## config.mk

```make
export PLATFORM = asap7
export DESIGN_NAME = iob_port_arbiter
export DESIGN_NICKNAME = d
export VERILOG_FILES = /design/src/rtl/iob_port_arbiter.sv
export SDC_FILE = /design/constraint.sdc
export NUM_CORES = 1
export LEC_CHECK = 0
export ABC_CLOCK_PERIOD_IN_PS = 511
export BUFFER_PORTS_ARGS = -buffer_cell BUFx3_ASAP7_75t_R
export CAP_MARGIN = 20
export CORE_MARGIN = 2
export CORE_UTILIZATION = 45
export CORNER = BC
export CTS_CLUSTER_DIAMETER = 50
export DETAILED_ROUTE_END_ITERATION = 16
export PLACE_DENSITY = 0.78
export SLEW_MARGIN = 10
export SYNTH_ARGS = -nofsm -noshare
export SYNTH_HDL_FRONTEND = slang
export SYNTH_SLANG_ARGS = --single-unit
```

## constraint.sdc

```tcl
# times in ps, capacitances in fF
create_clock -name clk -period 511 [get_ports clk]
set_clock_uncertainty 5 [all_clocks]
set_input_delay 76.65 -clock clk [delete_from_list [all_inputs] [get_ports clk]]
set_output_delay 76.65 -clock clk [all_outputs]
set_load 1 [all_outputs]
```

## src/rtl/iob_port_arbiter.sv

```systemverilog
// Two-requester arbiter in front of a shared cache port, one outstanding transaction.
// Define IOB_ARB_RR_EN for round-robin on simultaneous requests; fixed m0 priority otherwise.
module iob_port_arbiter #(
   parameter int ADDR_W = 30,
   parameter int DATA_W = 32
) (
   input  logic                clk,
   input  logic                reset_n,
   input  logic                m0_valid_i,
   input  logic [ADDR_W-1:0]   m0_addr_i,
   input  logic [DATA_W-1:0]   m0_wdata_i,
   input  logic [DATA_W/8-1:0] m0_wstrb_i,
   output logic                m0_ready_o,
   output logic                m0_rvalid_o,
   output logic [DATA_W-1:0]   m0_rdata_o,
   input  logic                m1_valid_i,
   input  logic [ADDR_W-1:0]   m1_addr_i,
   input  logic [DATA_W-1:0]   m1_wdata_i,
   input  logic [DATA_W/8-1:0] m1_wstrb_i,
   output logic                m1_ready_o,
   output logic                m1_rvalid_o,
   output logic [DATA_W-1:0]   m1_rdata_o,
   output logic                s_valid_o,
   output logic [ADDR_W-1:0]   s_addr_o,
   output logic [DATA_W-1:0]   s_wdata_o,
   output logic [DATA_W/8-1:0] s_wstrb_o,
   input  logic                s_ready_i,
   input  logic                s_rvalid_i,
   input  logic [DATA_W-1:0]   s_rdata_i,
   output logic [1:0]          grant_o,
   output logic                busy_o
);

   typedef enum logic [1:0] {
      IDLE    = 2'd0,
      ISSUE   = 2'd1,
      WAIT_RD = 2'd2
   } state_t;

   state_t                state_q, state_d;
   logic                  owner_q;   // 1: m1 owns the transaction
   logic [ADDR_W-1:0]     addr_q;
   logic [DATA_W-1:0]     wdata_q;
   logic [DATA_W/8-1:0]   wstrb_q;
   logic                  any_valid;
   logic                  win_m1;

   assign any_valid = m0_valid_i | m1_valid_i;

`ifdef IOB_ARB_RR_EN
   logic rr_q;   // 1: favour m1 on a tie

   assign win_m1 = m1_valid_i & (~m0_valid_i | rr_q);

   always_ff @(posedge clk or negedge reset_n) begin
      if (!reset_n) begin
         rr_q <= 1'b0;
      end else if (state_q == IDLE && any_valid) begin
         rr_q <= ~win_m1;
      end
   end
`else
   assign win_m1 = m1_valid_i & ~m0_valid_i;
`endif

   always_ff @(posedge clk or negedge reset_n) begin
      if (!reset_n) begin
         state_q <= IDLE;
         owner_q <= 1'b0;
         addr_q  <= '0;
         wdata_q <= '0;
         wstrb_q <= '0;
      end else begin
         state_q <= state_d;
         if (state_q == IDLE && any_valid) begin
            owner_q <= win_m1;
            addr_q  <= win_m1 ? m1_addr_i  : m0_addr_i;
            wdata_q <= win_m1 ? m1_wdata_i : m0_wdata_i;
            wstrb_q <= win_m1 ? m1_wstrb_i : m0_wstrb_i;
         end
      end
   end

   always_comb begin
      state_d     = state_q;
      s_valid_o   = 1'b0;
      s_addr_o    = '0;
      s_wdata_o   = '0;
      s_wstrb_o   = '0;
      m0_ready_o  = 1'b0;
      m1_ready_o  = 1'b0;
      m0_rvalid_o = 1'b0;
      m1_rvalid_o = 1'b0;
      m0_rdata_o  = '0;
      m1_rdata_o  = '0;
      grant_o     = 2'b00;
      busy_o      = (state_q != IDLE);
      case (state_q)
         IDLE: begin
            if (any_valid) state_d = ISSUE;
         end
         ISSUE: begin
            grant_o    = {owner_q, ~owner_q};
            s_valid_o  = 1'b1;
            s_addr_o   = addr_q;
            s_wdata_o  = wdata_q;
            s_wstrb_o  = wstrb_q;
            m0_ready_o = ~owner_q & s_ready_i;
            m1_ready_o =  owner_q & s_ready_i;
            if (s_ready_i) state_d = (|wstrb_q) ? IDLE : WAIT_RD;
         end
         WAIT_RD: begin
            grant_o     = {owner_q, ~owner_q};
            m0_rvalid_o = ~owner_q & s_rvalid_i;
            m1_rvalid_o =  owner_q & s_rvalid_i;
            m0_rdata_o  = owner_q ? '0 : s_rdata_i;
            m1_rdata_o  = owner_q ? s_rdata_i : '0;
            if (s_rvalid_i) state_d = IDLE;
         end
         default: state_d = IDLE;
      endcase
   end

endmodule

```

Yosys cells after proc, flatten, opt, wreduce, memory -nomap -nowiden
Cells that the tools add are included.
Widths: inputs -> output; s select.
{ "classes": {"add_sub_neg": 0, "n_mul": 0, "n_div": 0, "n_lt_le_gt_ge": 0, "n_eq_ne": 5, "n_shift": 0, "muxes": 21, "bitwise_logic": 8, "n_reduce_logical": 6} }
{ "op_table": {"columns": ["operator", "n"], "rows": [
  ["$mux 32", 6],
  ["$mux 30", 2],
  ["$mux 2", 5],
  ["$mux 4", 2],
  ["$ne 2x2->1 const B", 3],
  ["$pmux 2 s3", 1],
  ["$and 1x1->1", 5],
  ["$mux 1", 5],
  ["$reduce_or 4->1", 1],
  ["$reduce_and 3->1", 1],
  ["$eq 2x1->1 const B", 1],
  ["$eq 2x2->1 const B", 1],
  ["$logic_not 2->1", 1],
  ["$not 1->1", 2],
  ["$reduce_bool 2->1", 1],
  ["$reduce_or 2->1", 1],
  ["$logic_and 1x1->1", 1],
  ["$or 1x1->1", 1]
]} }
{ "word_totals": {"ff_bits": 69, "latch_bits": 0, "ramBits": 0, "mem_bits_ro": 0, "in_bits": 170, "output_inout_bits": 138, "word_cells": 45, "mem_count": 0} }

Depth between registers and ports, before layout
Gate-level depths: netlist (run 1).
{ "depth": {"ltp_word": 4, "mapped_depth": 6, "ltp_nobuf": 3} }

Worst setup path after synthesis (run 1)
No wires, ideal clock.
{ "synth_timing": {"path_kind": "register to output", "start": "reg state_q[0]", "end": "out s_wdata_o[0]", "arrival_ps": 133.5, "t_required_ps": 429.4, "path_slack_ps": 295.8, "path_stages_with_launch": 5, "path_buffers": 2, "cell_sequence": "DFFASRHQNx1 > INVx1 > BUFx2 > BUFx2 > AND3x1"} }
{ "synth_between": {"elab_chain_cells": 2} }
{ "synth_lines": {"columns": ["element", "line", "text"], "rows": [
  ["start, declared", "40", "state_t state_q, state_d;"],
  ["start signal, assigned", "74", "state_q <= state_d;"],
  ["$eq 2x1->1", "98", "case (state_q)"],
  ["$mux 32", "98", null],
  ["end, declared", "25", "output logic [DATA_W-1:0] s_wdata_o,"]
]} }
Every way passes these cells.

Final worst setup path (run 1)
{ "layout_timing": {"start": "reg state_q[0]", "end": "out s_addr_o[2]"} }
{ "layout_between": {"elab_chain_cells": 2} }
{ "layout_lines": {"columns": ["element", "line", "text"], "rows": [
  ["$eq 2x1->1", "98", null],
  ["$mux 30", "98", null],
  ["end, declared", "24", "output logic [ADDR_W-1:0] s_addr_o,"]
]} }
Every way passes these cells.

==> results of run 1 <==
layout by cell type (no fill, tap or decap), types with 2 or more instances in the layout:
master       instances
INVx1               74
OA31x2              66
BUFx8                2
OA21x2              69
TIEHIx1             69
BUFx2                3
DFFASRHQNx1         69
BUFx4                9
BUFx3              313
AO21x1               2
AND2x2              69
AND3x1             136
OR2x2               66
critical path: cells and delay by family, from the launching register on:
kind | cells | cell delay [ps]
simple gates | 1 | 25
flops | 1 | 53
buf+inv | 3 | 124
state kept, by name (all words and copies together) (netlist names):
signal	flops
addr_q	30
owner_q	1
state_q	2
wdata_q	32
wstrb_q	4
per-stage QoR:
stage                     hold slack (ps)  instance area (µm²)  power, mW
after floorplan                      51.5                 83.4      0.993
final                                27.1                  110       1.38
after global routing                 25.8                  110       1.43
after detailed placement             56.4                  109       1.25
after CTS                            39.0                  110       1.39
after global placement               55.1                  109       1.24
power groups by stage:
stage                     Combinational [mW]  Sequential [mW]  Clock [mW]
after floorplan                        0.593            0.399           0
after global placement                 0.842            0.403           0
after detailed placement               0.848            0.404           0
after CTS                              0.850            0.398       0.139
after global routing                   0.883            0.402       0.146
final                                  0.847            0.397       0.139
cells by family (layout without fill, tap and decap cells):
group                  Yosys count  after routing  synth area share [%]
buffers and inverters          138            404                  10.4
AOI/OAI and AO/OA              140            140                  27.4
and+or+nand+nor                272            272                  29.6
other                            1             69                0.0544
DFF                             69             69                  32.5
path summary, 6_finish.rpt:
path                                          endpoint                    from  slack [ps]  depth (start not counted)
max in group asynchronous        addr_q[4]$_DFFE_PN0P_                 reset_n         408                          2
worst min-delay path            wdata_q[9]$_DFFE_PN0P_                 reset_n          27                          1
worst max register to register  wdata_q[1]$_DFFE_PN0P_  state_q[1]$_DFFE_PN0P_         208                          4
worst min register to register  state_q[1]$_DFFE_PN0P_  wstrb_q[0]$_DFFE_PN0P_          56                          2
min in group clk                state_q[1]$_DFFE_PN0P_              s_rvalid_i          41                          3
worst max-delay path                       s_addr_o[2]  state_q[0]$_DFFE_PN0P_         155                          4
cell type report:
cell class	instances	share of cell area, %
clock buffers	14	1.35
clock inverters	1	0.0660
inverters	74	2.93
multi-input cells	412	41.5
flip-flops and latches	69	23.7
well taps	96	2.53
tie cells	69	2.73
repair buffers	315	25.2
per-layer routing:
| metal | up-vias | share of wire (%) | global-route usage (%) |
|---|---|---|---|
| M1 | 2661 | - | - |
| M2 | 3585 | 32 | 19.5 |
| M3 | 578 | 40 | 17.6 |
| M4 | 138 | 20 | 7.93 |
| M5 | 0 | 8.0 | 5.27 |
| M6 | 0 | 0 | 0 |
| M7 | - | 0 | 0 |
==> impl_metrics.tcl, run 1 <==
set metrics [dict create \
    outcome "completed" \
    cp_slowest_stage_delay_ps 60 \
    num-nets-final 1120 \
    rows 48 \
    arrival_ps 274 \
    start_kind "flop" \
    p_int_mw 0.938 \
    pwr-share-clk_pct 10.0 \
    dr.pass1.iters 4 \
    die-area_um2 302 \
    die_height_um 17.4 \
    dpl.hpwl_mm 2.01 \
    yosys_warnings 1 \
    area_growth_syn_to_layout_pct 37.4 \
    tns_ps 0 \
    grt_overflow_total 0 \
    seqCellArea_um2 26.2 \
    clk_latency_ps 46 \
    critical-path-slowest-cell "INVx1" \
    cts.sinks 69 \
    synthesis.area_um2 80.4 \
    crit_required_ps 429 \
    avgSynthCellArea_um2 0.130 \
    synth.top_cell.area_share_pct 32.5 \
    period_share_pct 69.6 \
    drt_iter0_markers 129 \
    cpMostUsedCell "BUFx3" \
    m2_length_um 847 \
    cts_buffer_depth 2 \
    swShare_pct 32.2 \
    yosys.area.top_type "DFFASRHQNx1" \
    wire_per_inst_um 2.50 \
    fin_crit_ps 356 \
    htree_levels 3 \
    setup_violations 0 \
    hold_viol_final 0 \
    synth.most_common_cell "AND3x1" \
    power.density_nw_per_um2 12500 \
    via_count 6962 \
    worstSetupPathType "reg2out" \
    postCtsResizedCells 0 \
    combPwrFrac_pct 61.2 \
    crit_chain "INVx1, BUFx3, AND3x1, BUFx3" \
    hp-class "in2async" \
    route.detailed.drc 0 \
    grt_max_degree 71 \
    ctsHoldBuffers 0 \
    placedCellCount 1034 \
    switchingPower_mw 0.445 \
    grt_pass1_vias 6554 \
    cts_root_buf "BUFx4" \
    netlist_instances 620 \
    ys_ff_latch 69 \
    cts_setup_buffers 0 \
    multiInputGateArea_um2 45.8 \
    cp-end-kind "output pin" \
    p_seq_share_pct 28.7 \
    core_um2 172 \
    ys_top_cells_by_count "AND3x1, INVx1, AND2x2, DFFASRHQNx1, OA21x2" \
    fillers 952 \
    layout_setup_ws_ps 155 \
    async_reset_ff_share_pct 100 \
    yosysSeqAreaShare_pct 32.5 \
    gp_congestion 0.565 \
    portBuffers 307 \
    cts_buffers 9 \
    fmax_mhz 2810 \
    ir_worst_vdd_v 0.00283 \
    cap_violations 0 \
    report.final.slew_viol_count 0 \
    cts_tree "built" \
    fp.dieW_um 17.4 \
    diodes 0 \
    p_leak_nw 66.2 \
    finalNonFillerCells 1050 \
    wl_m4_um 513 \
    finalWirelength_mm 2.63 \
    start_util_pct 46.7 \
    fin_util_pct 64.1 \
    rsz0062_at_grt "no" \
    track_usage_pct 10.1 \
    via_per_inst 6.63 \
    cp_max_fo 45 \
    ios 308 \
    ant_nets 0 \
    worst_slew_margin_rel_pct 36.1 \
    ys_top_cells_by_area "DFFASRHQNx1, OA31x2, AND3x1" \
    synth_cell_type_count 16 \
    worst_pin_slew_ps 204 \
    synth-main-ff-cell "DFFASRHQNx1" \
    clk_pin_slew_ps 17 \
    place_ws_ps 177 \
    drive_above_1_share_pct 63.0 \
    grt_pass1_wl_mm 3.86 \
    wl_m3_mm 1.06 \
]
Note: power is estimated with default switching activity, not from simulation.
==> inputs of run 2 (changes only) <==
--- a/config.mk
+++ b/config.mk
@@ -5,7 +5,7 @@
 export SDC_FILE = /design/constraint.sdc
 export NUM_CORES = 1
 export LEC_CHECK = 0
-export ABC_CLOCK_PERIOD_IN_PS = 511
+export ABC_CLOCK_PERIOD_IN_PS = 360
 export BUFFER_PORTS_ARGS = -buffer_cell BUFx3_ASAP7_75t_R
 export CAP_MARGIN = 20
 export CORE_MARGIN = 2
==> constraint.sdc (replaced) <==
# times in ps, capacitances in fF
create_clock -name clk -period 360 [get_ports clk]
set_clock_uncertainty 5 [all_clocks]
set_input_delay 54 -clock clk [delete_from_list [all_inputs] [get_ports clk]]
set_output_delay 54 -clock clk [all_outputs]
set_load 1 [all_outputs]
==> run 2 against run 1 <==
  * Clock power is 43% higher
  * Die area is the same
  * Register-to-register slack got worse by 100 ps
  * Global-route usage rose by 0.098 points
  * Utilization is 0.39 points higher
  * Critical path type unchanged
  * Hold slack lost 23 ps
  * Sequential share of layout area is 0.14 points lower
  * First-iteration DRC count shrank 18%
  * Combinational power grew 42%
  * Sequential cell count unchanged
==> impl_metrics.tcl, run 2 (synthesized netlist as in run 1, its figures left out) <==
set metrics [dict create \
    outcome "completed" \
    cts_buffer_depth 2 \
    wire_per_inst_um 2.48 \
    crit_chain "INVx1, BUFx3, AND3x1, BUFx3" \
    layout_common_cells "BUFx3, AND3x1, INVx1" \
    core_um2 172 \
    area_growth_syn_to_layout_pct 38.2 \
    fillers 952 \
    worst_r2r_startpoint "state_q[1]$_DFFE_PN0P_" \
    fmax_mhz 3310 \
    fp.dieW_um 17.4 \
    r2r_cells 5 \
    arrival_ps 243 \
    worstSetupPathType "reg2out" \
    dpl.hpwl_mm 2.06 \
    hold_viol_final 0 \
    cts.sinks 69 \
    tns_ps 0 \
    setup_violations 0 \
    period_share_pct 83.9 \
    grt_max_degree 70 \
    top_register "wdata_q" \
    reg.largest.list "wdata_q x32, addr_q x30, wstrb_q x4" \
    clk_pin_slew_ps 17 \
    place_ws_ps 99.9 \
    whs_ps 4.49 \
    multiInputGateArea_um2 45.8 \
    die-area_um2 302 \
    num-nets-final 1125 \
    grt_pass1_wl_mm 3.88 \
    die_height_um 17.4 \
    ios 308 \
    switchingPower_mw 0.636 \
    finalWirelength_mm 2.62 \
    clk_latency_ps 46 \
    cp_slowest_stage_delay_ps 56 \
    final_common_cell "BUFx3" \
    portBuffers 307 \
    cp_max_fo 23 \
    drt_iter0_markers 106 \
    grt_pass1_vias 6506 \
    pwr-share-clk_pct 10.1 \
    cts_setup_buffers 0 \
    rr_endpoint "addr_q[3]$_DFFE_PN0P_" \
    postCtsResizedCells 0 \
    cp_top_family "buffers and inverters" \
    route.detailed.drc 0 \
    cap_violations 0 \
    ir_worst_vdd_v 0.00400 \
    power.density_nw_per_um2 17700 \
    reg2reg_slack_ps 107 \
    p_int_mw 1.33 \
    start_kind "flop" \
    crit_required_ps 301 \
    cp_num_buf_inv 3 \
    report.final.slew_viol_count 0 \
    finalPower_mw 1.97 \
    critical-path-slowest-cell "INVx1" \
    cts_root_buf "BUFx4" \
    htree_levels 3 \
    gp_congestion 0.571 \
    diodes 0 \
    start_util_pct 46.7 \
    worst_slew_margin_rel_pct 52.7 \
    drive_above_1_share_pct 63.2 \
    cts_tree "built" \
    swShare_pct 32.4 \
    ant_nets 0 \
    p_seq_share_pct 28.7 \
    p_leak_nw 66.9 \
    cpMostUsedCell "BUFx3" \
    dr.pass1.iters 4 \
    worst_pin_slew_ps 151 \
    rows 48 \
    ctsHoldBuffers 0 \
    via_per_inst 6.62 \
    combPwrFrac_pct 61.2 \
    via_count 6984 \
    hp-class "in2async" \
    cp-end-kind "output pin" \
    cts_buffers 9 \
    track_usage_pct 10.2 \
    grt_overflow_total 0 \
    rsz0062_at_grt "no" \
    largest_reg_flops 32 \
    fin_crit_ps 302 \
    seqCellArea_um2 26.2 \
    layout_setup_ws_ps 58.0 \
]
==> run 2: area by class of cell <==
cell class | count | area share, %
clock inverter | 1 | 0.0656
tie | 69 | 2.72
inverter | 74 | 2.91
tap | 96 | 2.52
clock buffer | 14 | 1.34
multi-input combinational | 412 | 41.2
sequential | 69 | 23.5
timing repair buffer | 320 | 25.7
==> run 2: power groups by stage <==
stage	Combinational (mW)	Clock [mW]	Sequential [mW]
2_1_floorplan	0.842	0	0.567
3_3_place_gp	1.20	0	0.571
3_5_place_dp	1.21	0	0.574
4_1_cts	1.21	0.199	0.566
5_1_grt	1.26	0.210	0.571
6_report	1.20	0.199	0.565
==> run 2: how the worst max path moves through the flow <==
stage,startpoint,endpoint,slack [ps],cells past startpoint
floorplan,state_q[0]$_DFFE_PN0P_,s_wdata_o[0],167,4
global placement,m0_valid_i,addr_q[6]$_DFFE_PN0P_,102,5
detailed placement,m0_valid_i,addr_q[7]$_DFFE_PN0P_,100,5
CTS,owner_q$_DFFE_PN0P_,m1_rdata_o[21],58,4
global route,state_q[0]$_DFFE_PN0P_,s_addr_o[10],45,4
finish,state_q[0]$_DFFE_PN0P_,s_addr_o[13],58,4
==> run 2: routing by layer <==
layer | GRT usage, % | routed length (µm)
M2 | 19.6 | 833
M3 | 17.8 | 1070
M4 | 8.49 | 515
M5 | 4.96 | 198
M6 | 0 | 0
M7 | 0 | 0
==> run 2: per-stage QoR <==
stage                     cells  utilization, %  cell area [µm²]
final                      1055            64.5              111
after global routing       1055            64.5              111
after CTS                  1054            64.3              111
after detailed placement   1039            63.4              109
after global placement     1039            63.4              109
after floorplan             688               -             83.4
==> run 2: worst reg2reg max path, delay by kind of cell, from the launching register on <==
kind            cells  stage delay, ps
simple gates        1              48
flops               1              47
buf+inv             2              57
compound gates      2              93
==> inputs of run 3 (changes only) <==
--- a/config.mk
+++ b/config.mk
@@ -5,15 +5,15 @@
 export SDC_FILE = /design/constraint.sdc
 export NUM_CORES = 1
 export LEC_CHECK = 0
-export ABC_CLOCK_PERIOD_IN_PS = 360
+export ABC_CLOCK_PERIOD_IN_PS = 260
 export BUFFER_PORTS_ARGS = -buffer_cell BUFx3_ASAP7_75t_R
 export CAP_MARGIN = 20
 export CORE_MARGIN = 2
-export CORE_UTILIZATION = 45
+export CORE_UTILIZATION = 44
 export CORNER = BC
 export CTS_CLUSTER_DIAMETER = 50
 export DETAILED_ROUTE_END_ITERATION = 16
-export PLACE_DENSITY = 0.78
+export PLACE_DENSITY = 0.79
 export SLEW_MARGIN = 10
 export SYNTH_ARGS = -nofsm -noshare
 export SYNTH_HDL_FRONTEND = slang
==> constraint.sdc (replaced) <==
# times in ps, capacitances in fF
create_clock -name clk -period 260 [get_ports clk]
set_clock_uncertainty 5 [all_clocks]
set_input_delay 39 -clock clk [delete_from_list [all_inputs] [get_ports clk]]
set_output_delay 39 -clock clk [all_outputs]
set_load 1 [all_outputs]
==> run 3 against run 2 <==
  * Die area is 1.7% higher
  * Register-to-register slack got worse by 57 ps
  * Sequential share of layout area shrank 0.22 points
  * Hold slack better by 0.39 ps
  * Utilization is 1.5 points lower
  * Clock-buffer cell count is 1 lower
  * Largest cell class unchanged
  * Combinational power increased by 39%
  * Non-clock buffer count grew 8
  * First-iteration DRC count down 35%
  * Largest power group unchanged
  * Cell count is 0.95% higher
  * Sequential power grew 38%
==> impl_metrics.tcl, run 3 (synthesized netlist as in run 1, its figures left out) <==
set metrics [dict create \
    grt_pass1_vias 6603 \
    drt_iter0_markers 69 \
    num-nets-final 1133 \
    worst_pin_slew_ps 121 \
    fmax_mhz 3920 \
    cts_buffers 9 \
    report.final.slew_viol_count 0 \
    grt_pass1_wl_mm 3.83 \
    via_count 6988 \
    core_um2 178 \
    area_growth_syn_to_layout_pct 39.5 \
    via_per_inst 6.56 \
    start_util_pct 45.2 \
    hold_viol_final 0 \
    finalWirelength_mm 2.63 \
    worst_slew_margin_rel_pct 62.2 \
    wl_m4_um 403 \
    fp.dieW_um 17.5 \
    route.detailed.drc 0 \
    rr_endpoint "addr_q[23]$_DFFE_PN0P_" \
    dr.pass1.iters 4 \
    start_kind "flop" \
    whs_ps 4.88 \
    switchingPower_mw 0.884 \
    reg2reg_slack_ps 51 \
    die_height_um 17.5 \
    p_seq_share_pct 28.3 \
    pwr-share-clk_pct 11.1 \
    ir_worst_vdd_v 0.00618 \
    grt_max_degree 70 \
    wire_per_inst_um 2.47 \
    dpl_cell_area_um2 110 \
    m2_length_um 894 \
    track_usage_pct 9.95 \
    drive_above_1_share_pct 63.6 \
    portBuffers 307 \
    r2r_cells 4 \
    cp_max_fo 49 \
    cts_buffer_depth 2 \
    fin_crit_ps 255 \
    arrival_ps 211 \
    combPwrFrac_pct 60.6 \
    rows 49 \
    power.density_nw_per_um2 24600 \
    reg.largest.list "wdata_q x32, addr_q x30, wstrb_q x4" \
    diodes 0 \
    layout_common_cells "BUFx3, AND3x1, INVx1" \
    clk_latency_ps 47 \
    setup_violations 0 \
    worstSetupPathType "reg2out" \
    p_leak_nw 67.8 \
    gp_congestion 0.577 \
    final_common_cell "BUFx3" \
    hp-class "in2reg" \
    cts.sinks 69 \
    setup.worst_path.start "state_q[0]$_DFFE_PN0P_" \
    cts_root_buf "BUFx4" \
    outcome "completed" \
    ant_nets 0 \
    worst_r2r_startpoint "state_q[0]$_DFFE_PN0P_" \
    crit_end "s_wstrb_o[3]" \
    cp-end-kind "output pin" \
    p_int_mw 1.87 \
    ios 308 \
    cap_violations 0 \
    dpl.hpwl_mm 2.07 \
    grt_overflow_total 0 \
    period_share_pct 98.2 \
    cts_tree "built" \
    wl_m3_mm 1.08 \
    largest_reg_flops 32 \
    die-area_um2 307 \
    top_register "wdata_q" \
    crit_required_ps 216 \
    htree_levels 3 \
    tns_ps 0 \
    final_cell_area_um2 112 \
    swShare_pct 32.1 \
    clk_pin_slew_ps 16 \
]
## run 3: cell count changes in the layout (fill, tap and decap cells not counted), sizes merged
cell	delta
INV	+1
BUF	+7
## run 3: area by class of cell
| cell class | count | area [µm²] |
|---|---|---|
| tap | 98 | 2.86 |
| sequential | 69 | 26.2 |
| clock buffer | 13 | 1.63 |
| inverter | 74 | 3.24 |
| clock inverter | 2 | 0.175 |
| multi-input combinational | 412 | 45.8 |
| tie | 69 | 3.02 |
| fill | 987 | 65.8 |
| timing repair buffer | 328 | 29.2 |
## run 3: what timing repair did
action | CTS | global route
setup buffers | 0 | 1
resized for setup | 0 | 2
hold endpoints to repair | 0 | 17
hold buffers | 0 | 1
setup endpoints to repair | 0 | 49
## run 3: worst min path at each step
stage	from	to	slack, ps	depth (start not counted)
floorplan	reset_n	addr_q[0]$_DFFE_PN0P_	17	0
global placement	s_ready_i	state_q[1]$_DFFE_PN0P_	54	2
detailed placement	s_ready_i	state_q[1]$_DFFE_PN0P_	54	2
CTS	s_ready_i	state_q[1]$_DFFE_PN0P_	2	2
global route	s_ready_i	state_q[1]$_DFFE_PN0P_	2	2
finish	s_ready_i	state_q[1]$_DFFE_PN0P_	5	2
## run 3: worst max-delay path: stages (launching register included)
cell and delay [ps]:
DFFASRHQNx1 53, INVx1 16, BUFx6f 20, AND3x1 27, BUFx3 14
## run 3: routing by layer
layer	vias to the layer above	GRT usage (%)	part of all wire, %
M2	3546	20.5	34
M3	580	17.6	41
M1	2687	-	-
M4	171	5.43	15
M5	2	5.89	9.5
M7	-	0	0
M6	2	0	0
## run 3: metrics by stage
step	setup slack [ps]	total power [mW]	cells	util, %
6_report	4.66	2.76	1065	63.0
3_5_place_dp	52.1	2.46	1047	61.7
4_1_cts	0.303	2.77	1062	62.7
5_1_grt	-0.654	2.86	1065	63.0
3_3_place_gp	53.7	2.45	1047	61.7
2_1_floorplan	82.5	1.95	688	-
## run 3: power groups by stage
stage               combinational (mW)  clock (mW)  sequential, mW
finish                            1.67       0.307           0.780
global route                      1.74       0.322           0.790
CTS                               1.67       0.310           0.782
detailed placement                1.67           0           0.794
global placement                  1.66           0           0.791
floorplan                         1.17           0           0.785
